File: config.mk
export PLATFORM = ihp-sg13g2
export DESIGN_NAME = link_align_ctrl
export DESIGN_NICKNAME = d
export VERILOG_FILES = /design/src/rtl/link_align_ctrl.sv
export SDC_FILE = /design/constraint.sdc
export NUM_CORES = 1
export LEC_CHECK = 0
export BUFFER_PORTS_ARGS = -buffer_cell sg13g2_buf_2
export CAP_MARGIN = 20
export CORE_MARGIN = 24
export CORE_UTILIZATION = 50
export CTS_CLUSTER_DIAMETER = 50
export DETAILED_ROUTE_END_ITERATION = 7
export MAX_ROUTING_LAYER = Metal4
export PLACE_DENSITY = 0.71
export SYNTH_ARGS = -nofsm -noshare
export SYNTH_HDL_FRONTEND = slang
export SYNTH_SLANG_ARGS = --single-unit
File: constraint.sdc
create_clock -name clk -period 1.49 [get_ports clk]
set_input_delay 0 -clock clk [delete_from_list [all_inputs] [get_ports clk]]
set_output_delay 0 -clock clk [all_outputs]
set_load 0.1 [all_outputs]
File: src/rtl/link_align_ctrl.sv
// link_align_ctrl: time-shared word-alignment sequencer for an array of
// deserialized input links. Visits links 0..NLINK-1 in turn, slipping the
// selected deserializer until TRAIN_WORD is seen MATCH_CNT times in a row,
// and records a per-link locked/failed result.
//
// Optional build macro: LINK_ALIGN_CTRL_POLARITY_DETECT_EN
//   When defined, the bit-inverted training word also counts as a match and a
//   lock achieved on inverted words raises polarity[] for that link.
//   When undefined, polarity[] stays 0.
module link_align_ctrl #(
  parameter int unsigned          NLINK      = 1,
  parameter int unsigned          WORD_W     = 8,
  parameter logic [WORD_W-1:0]    TRAIN_WORD = WORD_W'(8'hAC),
  parameter int unsigned          MATCH_CNT  = 4,
  parameter int unsigned          SETTLE_CYC = 2,
  localparam int unsigned         IDX_W      = (NLINK > 1) ? $clog2(NLINK) : 1
) (
  input  logic                      clk,
  input  logic                      rst,
  input  logic                      start,
  input  logic [NLINK*WORD_W-1:0]   data_in,
  output logic [NLINK-1:0]          bitslip,
  output logic [IDX_W-1:0]          cur_link,
  output logic                      busy,
  output logic                      done,
  output logic [NLINK-1:0]          locked,
  output logic [NLINK-1:0]          failed,
  output logic [NLINK-1:0]          polarity
);

  localparam int unsigned CNT_W  = 8;
  localparam int unsigned SLIP_W = (WORD_W > 1) ? $clog2(WORD_W) : 1;

  localparam logic [IDX_W-1:0]  LAST_LINK  = IDX_W'(NLINK - 1);
  localparam logic [SLIP_W-1:0] LAST_SLIP  = SLIP_W'(WORD_W - 1);
  localparam logic [CNT_W-1:0]  SETTLE_END = CNT_W'(SETTLE_CYC - 1);
  localparam logic [CNT_W-1:0]  MATCH_END  = CNT_W'(MATCH_CNT);

  typedef enum logic [2:0] {
    IDLE   = 3'd0,
    SETTLE = 3'd1,
    CHECK  = 3'd2,
    SLIP   = 3'd3,
    NEXT   = 3'd4
  } state_t;

  state_t              state_q,      state_d;
  logic [IDX_W-1:0]    cur_link_q,   cur_link_d;
  logic [SLIP_W-1:0]   slip_cnt_q,   slip_cnt_d;
  logic [CNT_W-1:0]    settle_cnt_q, settle_cnt_d;
  logic [CNT_W-1:0]    match_cnt_q,  match_cnt_d;
  logic                inv_q,        inv_d;
  logic [NLINK-1:0]    locked_q,     locked_d;
  logic [NLINK-1:0]    failed_q,     failed_d;
  logic [NLINK-1:0]    polarity_q,   polarity_d;
  logic [NLINK-1:0]    bitslip_q,    bitslip_d;
  logic                done_q,       done_d;
  logic                busy_q,       busy_d;

  logic [WORD_W-1:0]   cur_word;
  logic                is_true;
  logic                is_inv;
  logic                same_type;
  logic [CNT_W-1:0]    match_next;

  // Select the word of the link currently being scanned
  always_comb begin
    cur_word = '0;
    for (int i = 0; i < int'(NLINK); i++) begin
      if (IDX_W'(i) == cur_link_q) begin
        cur_word = data_in[i*WORD_W +: WORD_W];
      end
    end
  end

  // Classify the selected word and compute the running match count
  always_comb begin
    is_true = (cur_word == TRAIN_WORD);
`ifdef LINK_ALIGN_CTRL_POLARITY_DETECT_EN
    is_inv  = (cur_word == ~TRAIN_WORD);
`else
    is_inv  = 1'b0;
`endif
    // A change between true and inverted matches restarts the run at one
    same_type  = (match_cnt_q == '0) || (inv_q == is_inv);
    match_next = same_type ? (match_cnt_q + CNT_W'(1)) : CNT_W'(1);
  end

  // Next-state and next-output logic
  always_comb begin
    state_d      = state_q;
    cur_link_d   = cur_link_q;
    slip_cnt_d   = slip_cnt_q;
    settle_cnt_d = settle_cnt_q;
    match_cnt_d  = match_cnt_q;
    inv_d        = inv_q;
    locked_d     = locked_q;
    failed_d     = failed_q;
    polarity_d   = polarity_q;
    bitslip_d    = '0;
    done_d       = 1'b0;
    busy_d       = 1'b0;

    unique case (state_q)
      IDLE: begin
        if (start) begin
          locked_d     = '0;
          failed_d     = '0;
          polarity_d   = '0;
          cur_link_d   = '0;
          slip_cnt_d   = '0;
          settle_cnt_d = '0;
          state_d      = SETTLE;
        end
      end

      SETTLE: begin
        if (settle_cnt_q == SETTLE_END) begin
          match_cnt_d = '0;
          inv_d       = 1'b0;
          state_d     = CHECK;
        end else begin
          settle_cnt_d = settle_cnt_q + CNT_W'(1);
        end
      end

      CHECK: begin
        if (is_true || is_inv) begin
          match_cnt_d = match_next;
          inv_d       = is_inv;
          if (match_next == MATCH_END) begin
            for (int i = 0; i < int'(NLINK); i++) begin
              if (IDX_W'(i) == cur_link_q) begin
                locked_d[i] = 1'b1;
`ifdef LINK_ALIGN_CTRL_POLARITY_DETECT_EN
                polarity_d[i] = is_inv;
`endif
              end
            end
            state_d = NEXT;
          end
        end else if (slip_cnt_q == LAST_SLIP) begin
          // Every alignment position has been tried on this link
          for (int i = 0; i < int'(NLINK); i++) begin
            if (IDX_W'(i) == cur_link_q) begin
              failed_d[i] = 1'b1;
            end
          end
          state_d = NEXT;
        end else begin
          // Any partial run of matches is discarded by the slip
          match_cnt_d = '0;
          state_d     = SLIP;
        end
      end

      SLIP: begin
        slip_cnt_d   = slip_cnt_q + SLIP_W'(1);
        settle_cnt_d = '0;
        state_d      = SETTLE;
      end

      NEXT: begin
        if (cur_link_q == LAST_LINK) begin
          state_d = IDLE;
        end else begin
          cur_link_d   = cur_link_q + IDX_W'(1);
          slip_cnt_d   = '0;
          settle_cnt_d = '0;
          state_d      = SETTLE;
        end
      end

      default: begin
        state_d = IDLE;
      end
    endcase

    // Registered outputs reflect the state being entered
    for (int i = 0; i < int'(NLINK); i++) begin
      bitslip_d[i] = (state_d == SLIP) && (IDX_W'(i) == cur_link_d);
    end
    done_d = (state_d == NEXT) && (cur_link_d == LAST_LINK);
    busy_d = (state_d != IDLE);
  end

  // State and output registers with synchronous reset
  always_ff @(posedge clk) begin
    if (rst) begin
      state_q      <= IDLE;
      cur_link_q   <= '0;
      slip_cnt_q   <= '0;
      settle_cnt_q <= '0;
      match_cnt_q  <= '0;
      inv_q        <= 1'b0;
      locked_q     <= '0;
      failed_q     <= '0;
      polarity_q   <= '0;
      bitslip_q    <= '0;
      done_q       <= 1'b0;
      busy_q       <= 1'b0;
    end else begin
      state_q      <= state_d;
      cur_link_q   <= cur_link_d;
      slip_cnt_q   <= slip_cnt_d;
      settle_cnt_q <= settle_cnt_d;
      match_cnt_q  <= match_cnt_d;
      inv_q        <= inv_d;
      locked_q     <= locked_d;
      failed_q     <= failed_d;
      polarity_q   <= polarity_d;
      bitslip_q    <= bitslip_d;
      done_q       <= done_d;
      busy_q       <= busy_d;
    end
  end

  assign bitslip  = bitslip_q;
  assign cur_link = cur_link_q;
  assign busy     = busy_q;
  assign done     = done_q;
  assign locked   = locked_q;
  assign failed   = failed_q;
  assign polarity = polarity_q;

endmodule

==> run_results.csv, run 1 <==
group,metric,value,unit
floorplanning,ios,18,
yosys,syn_avg_cell_area,16.3,um2
setup_path,rr_worst_depth,6,
layout,drive_gt1_frac,0.158,
clock_tree,cts_num_sinks,28,
setup_path,cp_cell_sequence,"nor2b_2 > buf_1 > o21ai_1 > a21oi_1 > nand3b_1 > a21oi_1",
setup_path,worstPathMaxFanout,8,
setup_path,timing.rr.start,"state_q[0]",
setup_path,endpoint_kind,"flip-flop",
floorplanning,fp.coreArea,5380,um2
clock_tree,cts_setup_buffers,0,
setup_path,slowest_delay,0.24,ns
drt,routedWlPerCell,20.3,um
clock_tree,insertion_delay,0.19,ns
setup_path,r2r-end,"settle_cnt_q[2]",
worst_hold_path,min_delay_worst_endpoint,"cur_link",
sta,drv_slew,0,
global_route,grt_pass1_wl,7550,um
yosys,syn-cell-area,2840,um2
layout,nets,234,
floorplanning,die_area,15200,um2
sta,setup_viol,0,
setup_path,regToRegSetupSlack,0.27,ns
setup_path,critical_path_class,"flip-flop to flip-flop",
drt,viasPerCell,5.86,
drt,dr.pass1.iters,4,
setup_path,startpoint_type,"flip-flop",
clock_tree,ctsResizeCount,0,
setup_path,crit_top_cell,"a21oi_1",
setup_path,cp.required,1.55,ns
placement,hpwlAfterDp,3590,um
drt,via_count,1295,
yosys,ys.flop_type,"dfrbpq_1",
sta,worst_pin_slew,0.307,ns
layout,n_fill_cell,291,
clock_tree,cts_tree,"built",
sta,relSlewSlack,0.878,
yosys,ys_seq_area_frac,0.483,
layout,synthToLayoutAreaGrowth,13.8,%
yosys,ys_ff_latch,28,
placement,io_buffers,16,
floorplanning,dieHeight,123,um
clock_tree,ctsHtreeMaxLevel,2,
setup_path,cp.arrival,1.28,ns
global_route,grt-ovfl-total,0,
sta,skew,0.00232,ns
floorplanning,taps,0,
job,max-cap-violations,0,
power_and_ir_drop,powerDensity,447,nW/um2
setup_path,crit_path_top_delay_cell,"dfrbpq_1",
sta,timing.hold.ws,0.0433,ns
clock_tree,cts.path.max_buffers,2,
power_and_ir_drop,vdd.ir_drop.worst,13.5,mV
layout,fin_area,3230,um2
sta,final.period_utilization,0.819,
layout,final_cell_mix,"dfrbpq_1, tiehi, a21oi_1",
clock_tree,cts-buffers-inserted,5,
sta,drv_fanout,0,
global_route,track_usage,0.0586,
outcome,status,"completed",
floorplanning,placementRows,19,
drt,route.detailed.drc,0,
global_route,first_global_vias,1323,
drt,dr.first_iter.drc_count,71,
sta,setup_tns,0,ns
worst_hold_path,hold_class,"input pin to flip-flop",
layout,diodes,0,
worst_hold_path,holdPathStages,4,
clock_tree,cts-root-buf,"buf_4",
global_route,grt_max_degree,9,
sta,min_period,1.22,ns
placement,place_area,3140,um2
sta,hold_viol_final,0,
placement,place.gp.congestion,0.709,
drt,ant_nets,0,
yosys,syn_inst,174,
floorplanning,start_util,0.528,
sta,rsz0062_at_grt,"no",
sta,max_freq,820,MHz
yosys,synth_warnings,1,
clock_tree,clkTransAtPathRegs,0.05,ns
yosys,synth_cell_types,38,
drt,wirelength,4490,um
worst_hold_path,min_from,"start",
global_route,antenna_found_initial,0,
floorplanning,die_x,123,um
power_and_ir_drop,leakage,146,nW
-- synth_stat cells (all sizes together) (3+ instances only) --
library cell | number | area (um2)
inv | 7 | 38.1
nand3 | 7 | 63.5
xnor2 | 4 | 58.1
nand2b | 9 | 92.5
a221oi | 3 | 43.5
nor2 | 16 | 116
dfrbpq | 28 | 1370
nand2 | 16 | 120
and3 | 3 | 38.1
a22oi | 3 | 32.5
o21ai | 6 | 54.4
a21o | 7 | 88.9
nor2b | 3 | 30.8
nand4 | 3 | 32.7
nor3 | 5 | 52.6
or2 | 5 | 50.8
a21oi | 20 | 181
and4 | 3 | 43.5
and2 | 6 | 58.1
buf | 4 | 52.6
nor4 | 5 | 76.2
-- logic make-up (layout without fill, tap and decap cells) --
group                     Yosys count  after routing  synth area share
and+or+nand+nor                    87             87             0.301
AOI/OAI and AO/OA                  39             39             0.141
DFF                                28             28             0.483
buffers and inverters              11             31            0.0320
xor gates and xnor gates            6              6            0.0307
other                               2             29           0.00512
muxes                               1              1           0.00639
-- worst max-delay path by stage --
stage | startpoint | end | slack (ns) | cells after the start
6_report | state_q[0] | settle_cnt_q[2] | 0.27 | 6
3_5_place_dp | state_q[0] | settle_cnt_q[2] | 0.29 | 6
4_1_cts | state_q[0] | settle_cnt_q[2] | 0.27 | 6
3_3_place_gp | state_q[0] | settle_cnt_q[3] | 0.33 | 6
5_1_grt | state_q[0] | settle_cnt_q[2] | 0.13 | 6
2_1_floorplan | cur_link | match_cnt_q[2] | 0.13 | 6
-- state kept, by name (all words and copies together) (netlist names) --
name          flops
slip_cnt_q        3
settle_cnt_q      8
done              1
failed            1
bitslip           1
cur_link          1
busy              1
locked            1
state_q           3
match_cnt_q       8
-- repair_timing --
action,4_1_cts,5_1_grt
endpoints found under the hold margin,3,0
hold buffers,1,0
endpoints found under the setup margin,0,0
-- per-layer routing --
layer,global-route usage,vias up,routed length [um]
Metal1,-,700,-
Metal2,0.104,585,2450
Metal3,0.0675,10,2010
Metal4,0.00120,0,37
Metal5,-,-,0
-- per-stage QoR --
stage,setup WS [ns],cells,utilization,power (W)
finish,0.270,221,0.601,0.00144
global route,0.127,221,0.601,0.00150
CTS,0.268,221,0.601,0.00146
detailed placement,0.289,215,0.584,0.00118
global placement,0.330,215,0.584,0.00118
floorplan,0.128,201,-,0.00116
-- final cells by class --
type,count,area (um2),share of cell area
flip-flops and latches,28,1370,0.425
multi-input cells,133,1360,0.421
tie cells,29,210,0.0652
repair buffers,19,176,0.0545
clock buffers,5,72.6,0.0225
inverters,7,38.1,0.0118
-- power breakdown --
group	internal, W	switching, W	total [W]
Combinational	0.0000401	0.0000851	0.000125
Sequential	0.00104	0.0000118	0.00105
Clock	0.000124	0.000147	0.000272
-- critical path: cells and delay by family (launching register included) --
family,cells,cell delay (ns)
AOI/OAI and AO/OA,3,0.35
DFF,1,0.24
and+or+nand+nor,2,0.35
buffers and inverters,1,0.15
Power figures use the tool's default switching activity.
==> run 2: changes to the inputs <==
--- a/config.mk
+++ b/config.mk
@@ -12,7 +12,7 @@
 export CTS_CLUSTER_DIAMETER = 50
 export DETAILED_ROUTE_END_ITERATION = 7
 export MAX_ROUTING_LAYER = Metal4
-export PLACE_DENSITY = 0.71
+export PLACE_DENSITY = 0.74
 export SYNTH_ARGS = -nofsm -noshare
 export SYNTH_HDL_FRONTEND = slang
 export SYNTH_SLANG_ARGS = --single-unit
==> constraint.sdc (replaced) <==
create_clock -name clk -period 1 [get_ports clk]
set_input_delay 0 -clock clk [delete_from_list [all_inputs] [get_ports clk]]
set_output_delay 0 -clock clk [all_outputs]
set_load 0.1 [all_outputs]
==> run_results.csv, run 2 (synthesis gave the netlist of run 1 again) <==
group,metric,value,unit
outcome,status,"finished, violations left",
outcome,violations,"negative setup slack",
power_and_ir_drop,leakage,123,nW
clock_tree,cts-root-buf,"buf_4",
sta,relSlewSlack,0.913,
sta,rsz0062_at_grt,"yes",
setup_path,cp.arrival,1.15,ns
placement,io_buffers,16,
layout,fin_util,0.692,
floorplanning,start_util,0.528,
power_and_ir_drop,seq_power_share,0.683,
power_and_ir_drop,sw_frac_of_total,0.182,
placement,place.gp.congestion,0.690,
global_route,grt_max_degree,9,
sta,hold_viol_final,0,
worst_hold_path,hold_class,"input pin to flip-flop",
drt,via_count,1494,
clock_tree,insertion_delay,0.19,ns
floorplanning,placementRows,19,
global_route,track_usage,0.0679,
clock_tree,ctsHtreeMaxLevel,2,
clock_tree,cts-buffers-inserted,5,
clock_tree,cts_tree,"built",
setup_path,critical_path_class,"flip-flop to flip-flop",
floorplanning,die_area,15200,um2
clock_tree,clkTransAtPathRegs,0.05,ns
clock_tree,cts.path.max_buffers,2,
setup_path,r2r-end,"settle_cnt_q[2]",
layout,diodes,0,
layout,reg.largest.list,"match_cnt_q (8), settle_cnt_q (8)",
global_route,grt_pass1_wl,8550,um
drt,viasPerCell,5.53,
worst_hold_path,min_delay_worst_endpoint,"cur_link",
clock_tree,cts_num_sinks,28,
setup_path,cp.required,1.07,ns
worst_hold_path,holdPathStages,4,
power_and_ir_drop,vdd.ir_drop.worst,6.23,mV
drt,wirelength,5510,um
drt,ant_nets,0,
layout,final_common_cell,"buf_1",
power_and_ir_drop,internal-power,0.00186,W
drt,dr.pass1.iters,4,
power_and_ir_drop,pwr-share-comb,0.115,
setup_path,regToRegSetupSlack,-0.08,ns
layout,final_cell_mix,"buf_1, tiehi, dfrbpq_1",
sta,setup_ws,-0.0827,ns
global_route,first_global_vias,1418,
drt,dr.first_iter.drc_count,111,
layout,nets,280,
drt,route.detailed.drc,0,
power_and_ir_drop,powerDensity,612,nW/um2
setup_path,worstPathMaxFanout,5,
layout,fin_cells,270,
setup_path,startpoint_type,"flip-flop",
placement,hpwlAfterDp,4100,um
power_and_ir_drop,switchingPower,0.000414,W
sta,skew,0.00259,ns
sta,worst_pin_slew,0.218,ns
sta,setup_viol,15,
sta,drv_slew,0,
layout,drive_gt1_frac,0.237,
job,max-cap-violations,0,
sta,drv_fanout,0,
setup_path,endpoint_kind,"flip-flop",
sta,final.period_utilization,1.08,
power_and_ir_drop,power_frac_clock,0.201,
floorplanning,die_x,123,um
power_and_ir_drop,power,0.00228,W
sta,min_period,1.08,ns
setup_path,timing.rr.start,"settle_cnt_q[4]",
worst_hold_path,min_from,"start",
floorplanning,ios,18,
setup_path,rr_worst_depth,6,
global_route,antenna_found_initial,0,
floorplanning,fp.coreArea,5380,um2
sta,max_freq,924,MHz
layout,synthToLayoutAreaGrowth,31.2,%
sta,setup_tns,-0.733,ns
layout,n_fill_cell,260,
floorplanning,dieHeight,123,um
placement,placed_cells,253,
global_route,grt-ovfl-total,0,
drt,routedWlPerCell,20.4,um
floorplanning,taps,0,
-- run 2: worst max-delay path, cell delays in order (launching register included) --
cell and delay (ns):
dfrbpq_1 0.18, or4_1 0.23, buf_1 0.08, o21ai_1 0.13, and2_2 0.18, o21ai_1 0.07, a21oi_1 0.08
-- run 2: per-layer routing --
| metal | up-vias | wire, um | share of wire | global-route usage |
|---|---|---|---|---|
| Metal4 | 0 | 191 | 0.035 | 0 |
| Metal5 | - | 0 | 0 | - |
| Metal3 | 40 | 2160 | 0.39 | 0.0677 |
| Metal1 | 801 | - | - | - |
| Metal2 | 653 | 3150 | 0.57 | 0.136 |
-- run 2: how the worst max path moves through the flow --
stage / from / to / cells after the start
3_3_place_gp: settle_cnt_q[4] / match_cnt_q[1] / 5
3_5_place_dp: settle_cnt_q[4] / settle_cnt_q[2] / 6
2_1_floorplan: cur_link / match_cnt_q[2] / 6
4_1_cts: settle_cnt_q[4] / settle_cnt_q[2] / 6
6_report: settle_cnt_q[4] / settle_cnt_q[2] / 6
5_1_grt: settle_cnt_q[4] / settle_cnt_q[2] / 6
-- run 2: timing repair --
| item | in CTS | in global routing |
|---|---|---|
| endpoints found under the setup margin | 20 | 26 |
| endpoints found under the hold margin | 4 | 0 |
| pin swaps | 11 | 18 |
| resized for setup | 10 | 15 |
| setup buffers | 3 | 5 |
| hold buffers | 1 | 0 |
-- run 2: power groups by stage --
| stage | logic [W] | clock network, W | registers (W) |
|---|---|---|---|
| after floorplan | 0.000132 | 0 | 0.00160 |
| after CTS | 0.000236 | 0.000470 | 0.00156 |
| after global routing | 0.000286 | 0.000520 | 0.00156 |
| final | 0.000262 | 0.000459 | 0.00156 |
| after detailed placement | 0.000225 | 0 | 0.00158 |
| after global placement | 0.000217 | 0 | 0.00158 |
-- run 2: final cells by class --
type                            instances  area [um2]  area share
Sequential cell                        28        1380       0.371
Timing Repair Buffer                   65         559       0.150
Clock buffer                            8        94.3      0.0253
Inverter                                7        43.5      0.0117
Tie cell                               29         210      0.0565
Multi-Input combinational cell        133        1430       0.385
-- run 2: per-stage QoR --
step,setup WS (ns),hold slack (ns),instance area [um2]
2_1_floorplan,-0.136,0.150,3050
3_3_place_gp,-0.0248,0.180,3440
3_5_place_dp,-0.0632,0.182,3440
4_1_cts,-0.0807,0.0213,3610
5_1_grt,-0.162,0.0187,3720
6_report,-0.0827,0.0343,3720
==> run 3: changes to the inputs <==
--- a/config.mk
+++ b/config.mk
@@ -7,12 +7,15 @@
 export LEC_CHECK = 0
 export BUFFER_PORTS_ARGS = -buffer_cell sg13g2_buf_2
 export CAP_MARGIN = 20
+export CELL_PAD_IN_SITES_DETAIL_PLACEMENT = 0
+export CELL_PAD_IN_SITES_GLOBAL_PLACEMENT = 2
+export CORE_ASPECT_RATIO = 0.5
 export CORE_MARGIN = 24
-export CORE_UTILIZATION = 50
+export CORE_UTILIZATION = 35
 export CTS_CLUSTER_DIAMETER = 50
 export DETAILED_ROUTE_END_ITERATION = 7
 export MAX_ROUTING_LAYER = Metal4
-export PLACE_DENSITY = 0.74
+export PLACE_DENSITY_LB_ADDON = 0.1
 export SYNTH_ARGS = -nofsm -noshare
 export SYNTH_HDL_FRONTEND = slang
 export SYNTH_SLANG_ARGS = --single-unit
==> run_results.csv, run 3 (synthesis gave the netlist of run 1 again) <==
group,metric,value,unit
drt,ant_nets,0,
sta,setup_viol,21,
outcome,status,"finished, violations left",
drt,metal2Wirelength,3140,um
clock_tree,clkTransAtPathRegs,0.05,ns
clock_tree,cts-root-buf,"buf_4",
power_and_ir_drop,seq_power_share,0.674,
drt,dr.pass1.iters,4,
clock_tree,cts.path.max_buffers,2,
power_and_ir_drop,vdd.ir_drop.worst,7.55,mV
clock_tree,cts-buffers-inserted,5,
power_and_ir_drop,pwr-share-comb,0.127,
sta,max_freq,905,MHz
sta,min_period,1.11,ns
placement,io_buffers,16,
worst_hold_path,hold_class,"input pin to flip-flop",
drt,wl_metal4,52,um
global_route,grt_max_degree,9,
power_and_ir_drop,powerDensity,599,nW/um2
drt,routedWlPerCell,19.2,um
setup_path,endpoint_kind,"flip-flop",
floorplanning,fp.coreArea,7690,um2
setup_path,cp_cell_sequence,"or4_1 > nor4_2 > a221oi_1 > and2_2 > a21o_1",
placement,place.gp.congestion,0.553,
drt,route.detailed.drc,0,
floorplanning,taps,0,
setup_path,critPathBufInv,0,
placement,hpwlAfterDp,4090,um
floorplanning,die_x,175,um
layout,final_common_cell,"buf_1",
global_route,first_global_vias,1494,
sta,drv_slew,0,
layout,reg.largest.list,"match_cnt_q (8), settle_cnt_q (8)",
sta,relSlewSlack,0.912,
setup_path,cp.arrival,1.19,ns
drt,dr.first_iter.drc_count,76,
clock_tree,ctsHtreeMaxLevel,2,
drt,via_count,1444,
global_route,antenna_found_initial,0,
sta,rsz0062_at_grt,"yes",
power_and_ir_drop,leakage,253,nW
floorplanning,dieHeight,112,um
floorplanning,placementRows,16,
sta,final.period_utilization,1.11,
power_and_ir_drop,power_frac_clock,0.199,
layout,nets,289,
drt,wl_metal3,2180,um
layout,drive_gt1_frac,0.269,
job,max-cap-violations,0,
clock_tree,cts_tree,"built",
sta,setup_tns,-1.15,ns
setup_path,worstPathMaxFanout,6,
sta,setup_ws,-0.105,ns
setup_path,critical_path_class,"flip-flop to flip-flop",
clock_tree,insertion_delay,0.20,ns
clock_tree,cts_num_sinks,28,
outcome,violations,"negative setup slack",
layout,final_cell_mix,"buf_1, tiehi, dfrbpq_1",
sta,timing.hold.ws,0.0320,ns
floorplanning,start_util,0.369,
setup_path,regToRegSetupSlack,-0.11,ns
sta,worst_pin_slew,0.222,ns
layout,synthToLayoutAreaGrowth,35.8,%
setup_path,crit_path_top_delay_cell,"or4_1",
setup_path,cp.required,1.09,ns
power_and_ir_drop,sw_frac_of_total,0.182,
global_route,grt_pass1_wl,8680,um
global_route,grt-ovfl-total,0,
sta,skew,0.00353,ns
setup_path,startpoint_type,"flip-flop",
power_and_ir_drop,switchingPower,0.000421,W
floorplanning,die_area,19600,um2
setup_path,slowest_delay,0.22,ns
layout,diodes,0,
setup_path,path_delay_family,"simple AND/OR/NAND/NOR gates",
floorplanning,ios,18,
drt,viasPerCell,5.18,
drt,wirelength,5370,um
power_and_ir_drop,internal-power,0.00189,W
global_route,track_usage,0.0538,
sta,hold_viol_final,0,
sta,drv_fanout,0,
==> run 3: changes by cell type in the layout (fill, tap and decap cells not counted), sizes merged <==
cell / delta
buf: +9
==> run 3: through the flow <==
step	worst slack (ns)	total power (W)	instances	utilization	area, um2
floorplan	-0.136	0.00173	201	-	3050
global placement	-0.107	0.00181	257	0.455	3500
detailed placement	-0.134	0.00181	257	0.455	3500
CTS	-0.124	0.00230	269	0.476	3660
global route	-0.185	0.00242	279	0.501	3850
finish	-0.105	0.00231	279	0.501	3850
==> run 3: metal layers <==
| layer | global-route usage | vias up | share of wire |
|---|---|---|---|
| Metal4 | 0 | 0 | 0.0097 |
| Metal2 | 0.0990 | 618 | 0.58 |
| Metal5 | - | - | 0 |
| Metal1 | - | 812 | - |
| Metal3 | 0.0603 | 14 | 0.41 |
==> run 3: worst reg2reg max path, stage delays in order, from the launching register on <==
cell and delay, ns:
dfrbpq_1 0.18, or4_1 0.22, nor4_2 0.15, a221oi_1 0.16
and2_2 0.17, a21o_1 0.11
==> run 3: final cells by class <==
cell class                 count  area, um2
sequential                    28       1380
timing repair buffer          74        642
multi-input combinational    133       1490
tie                           29        210
inverter                       7       39.9
fill                         473       3840
clock buffer                   8       94.3
==> run 3: path summary, 6_finish.rpt <==
path | from | cells after the start | to
setup reg to reg | settle_cnt_q[4] | 5 | match_cnt_q[5]
hold reg to reg | locked | 2 | locked
setup / recovery | settle_cnt_q[4] | 5 | match_cnt_q[5]
hold / removal | start | 4 | cur_link
==> run 3: repair_timing <==
| item | 4_1_cts | 5_1_grt |
|---|---|---|
| setup buffers | 3 | 12 |
| pin swaps | 9 | 24 |
| gates resized for setup | 8 | 23 |
| setup endpoints to repair | 22 | 27 |
| hold buffers | 1 | 0 |
| endpoints found under the hold margin | 2 | 0 |
==> run 3: power by group through the flow <==
stage | Sequential (W) | Clock [W] | Combinational (W)
after floorplan | 0.00160 | 0 | 0.000132
after global placement | 0.00157 | 0 | 0.000232
after detailed placement | 0.00158 | 0 | 0.000236
after CTS | 0.00155 | 0.000489 | 0.000255
after global routing | 0.00155 | 0.000540 | 0.000326
final | 0.00155 | 0.000459 | 0.000294
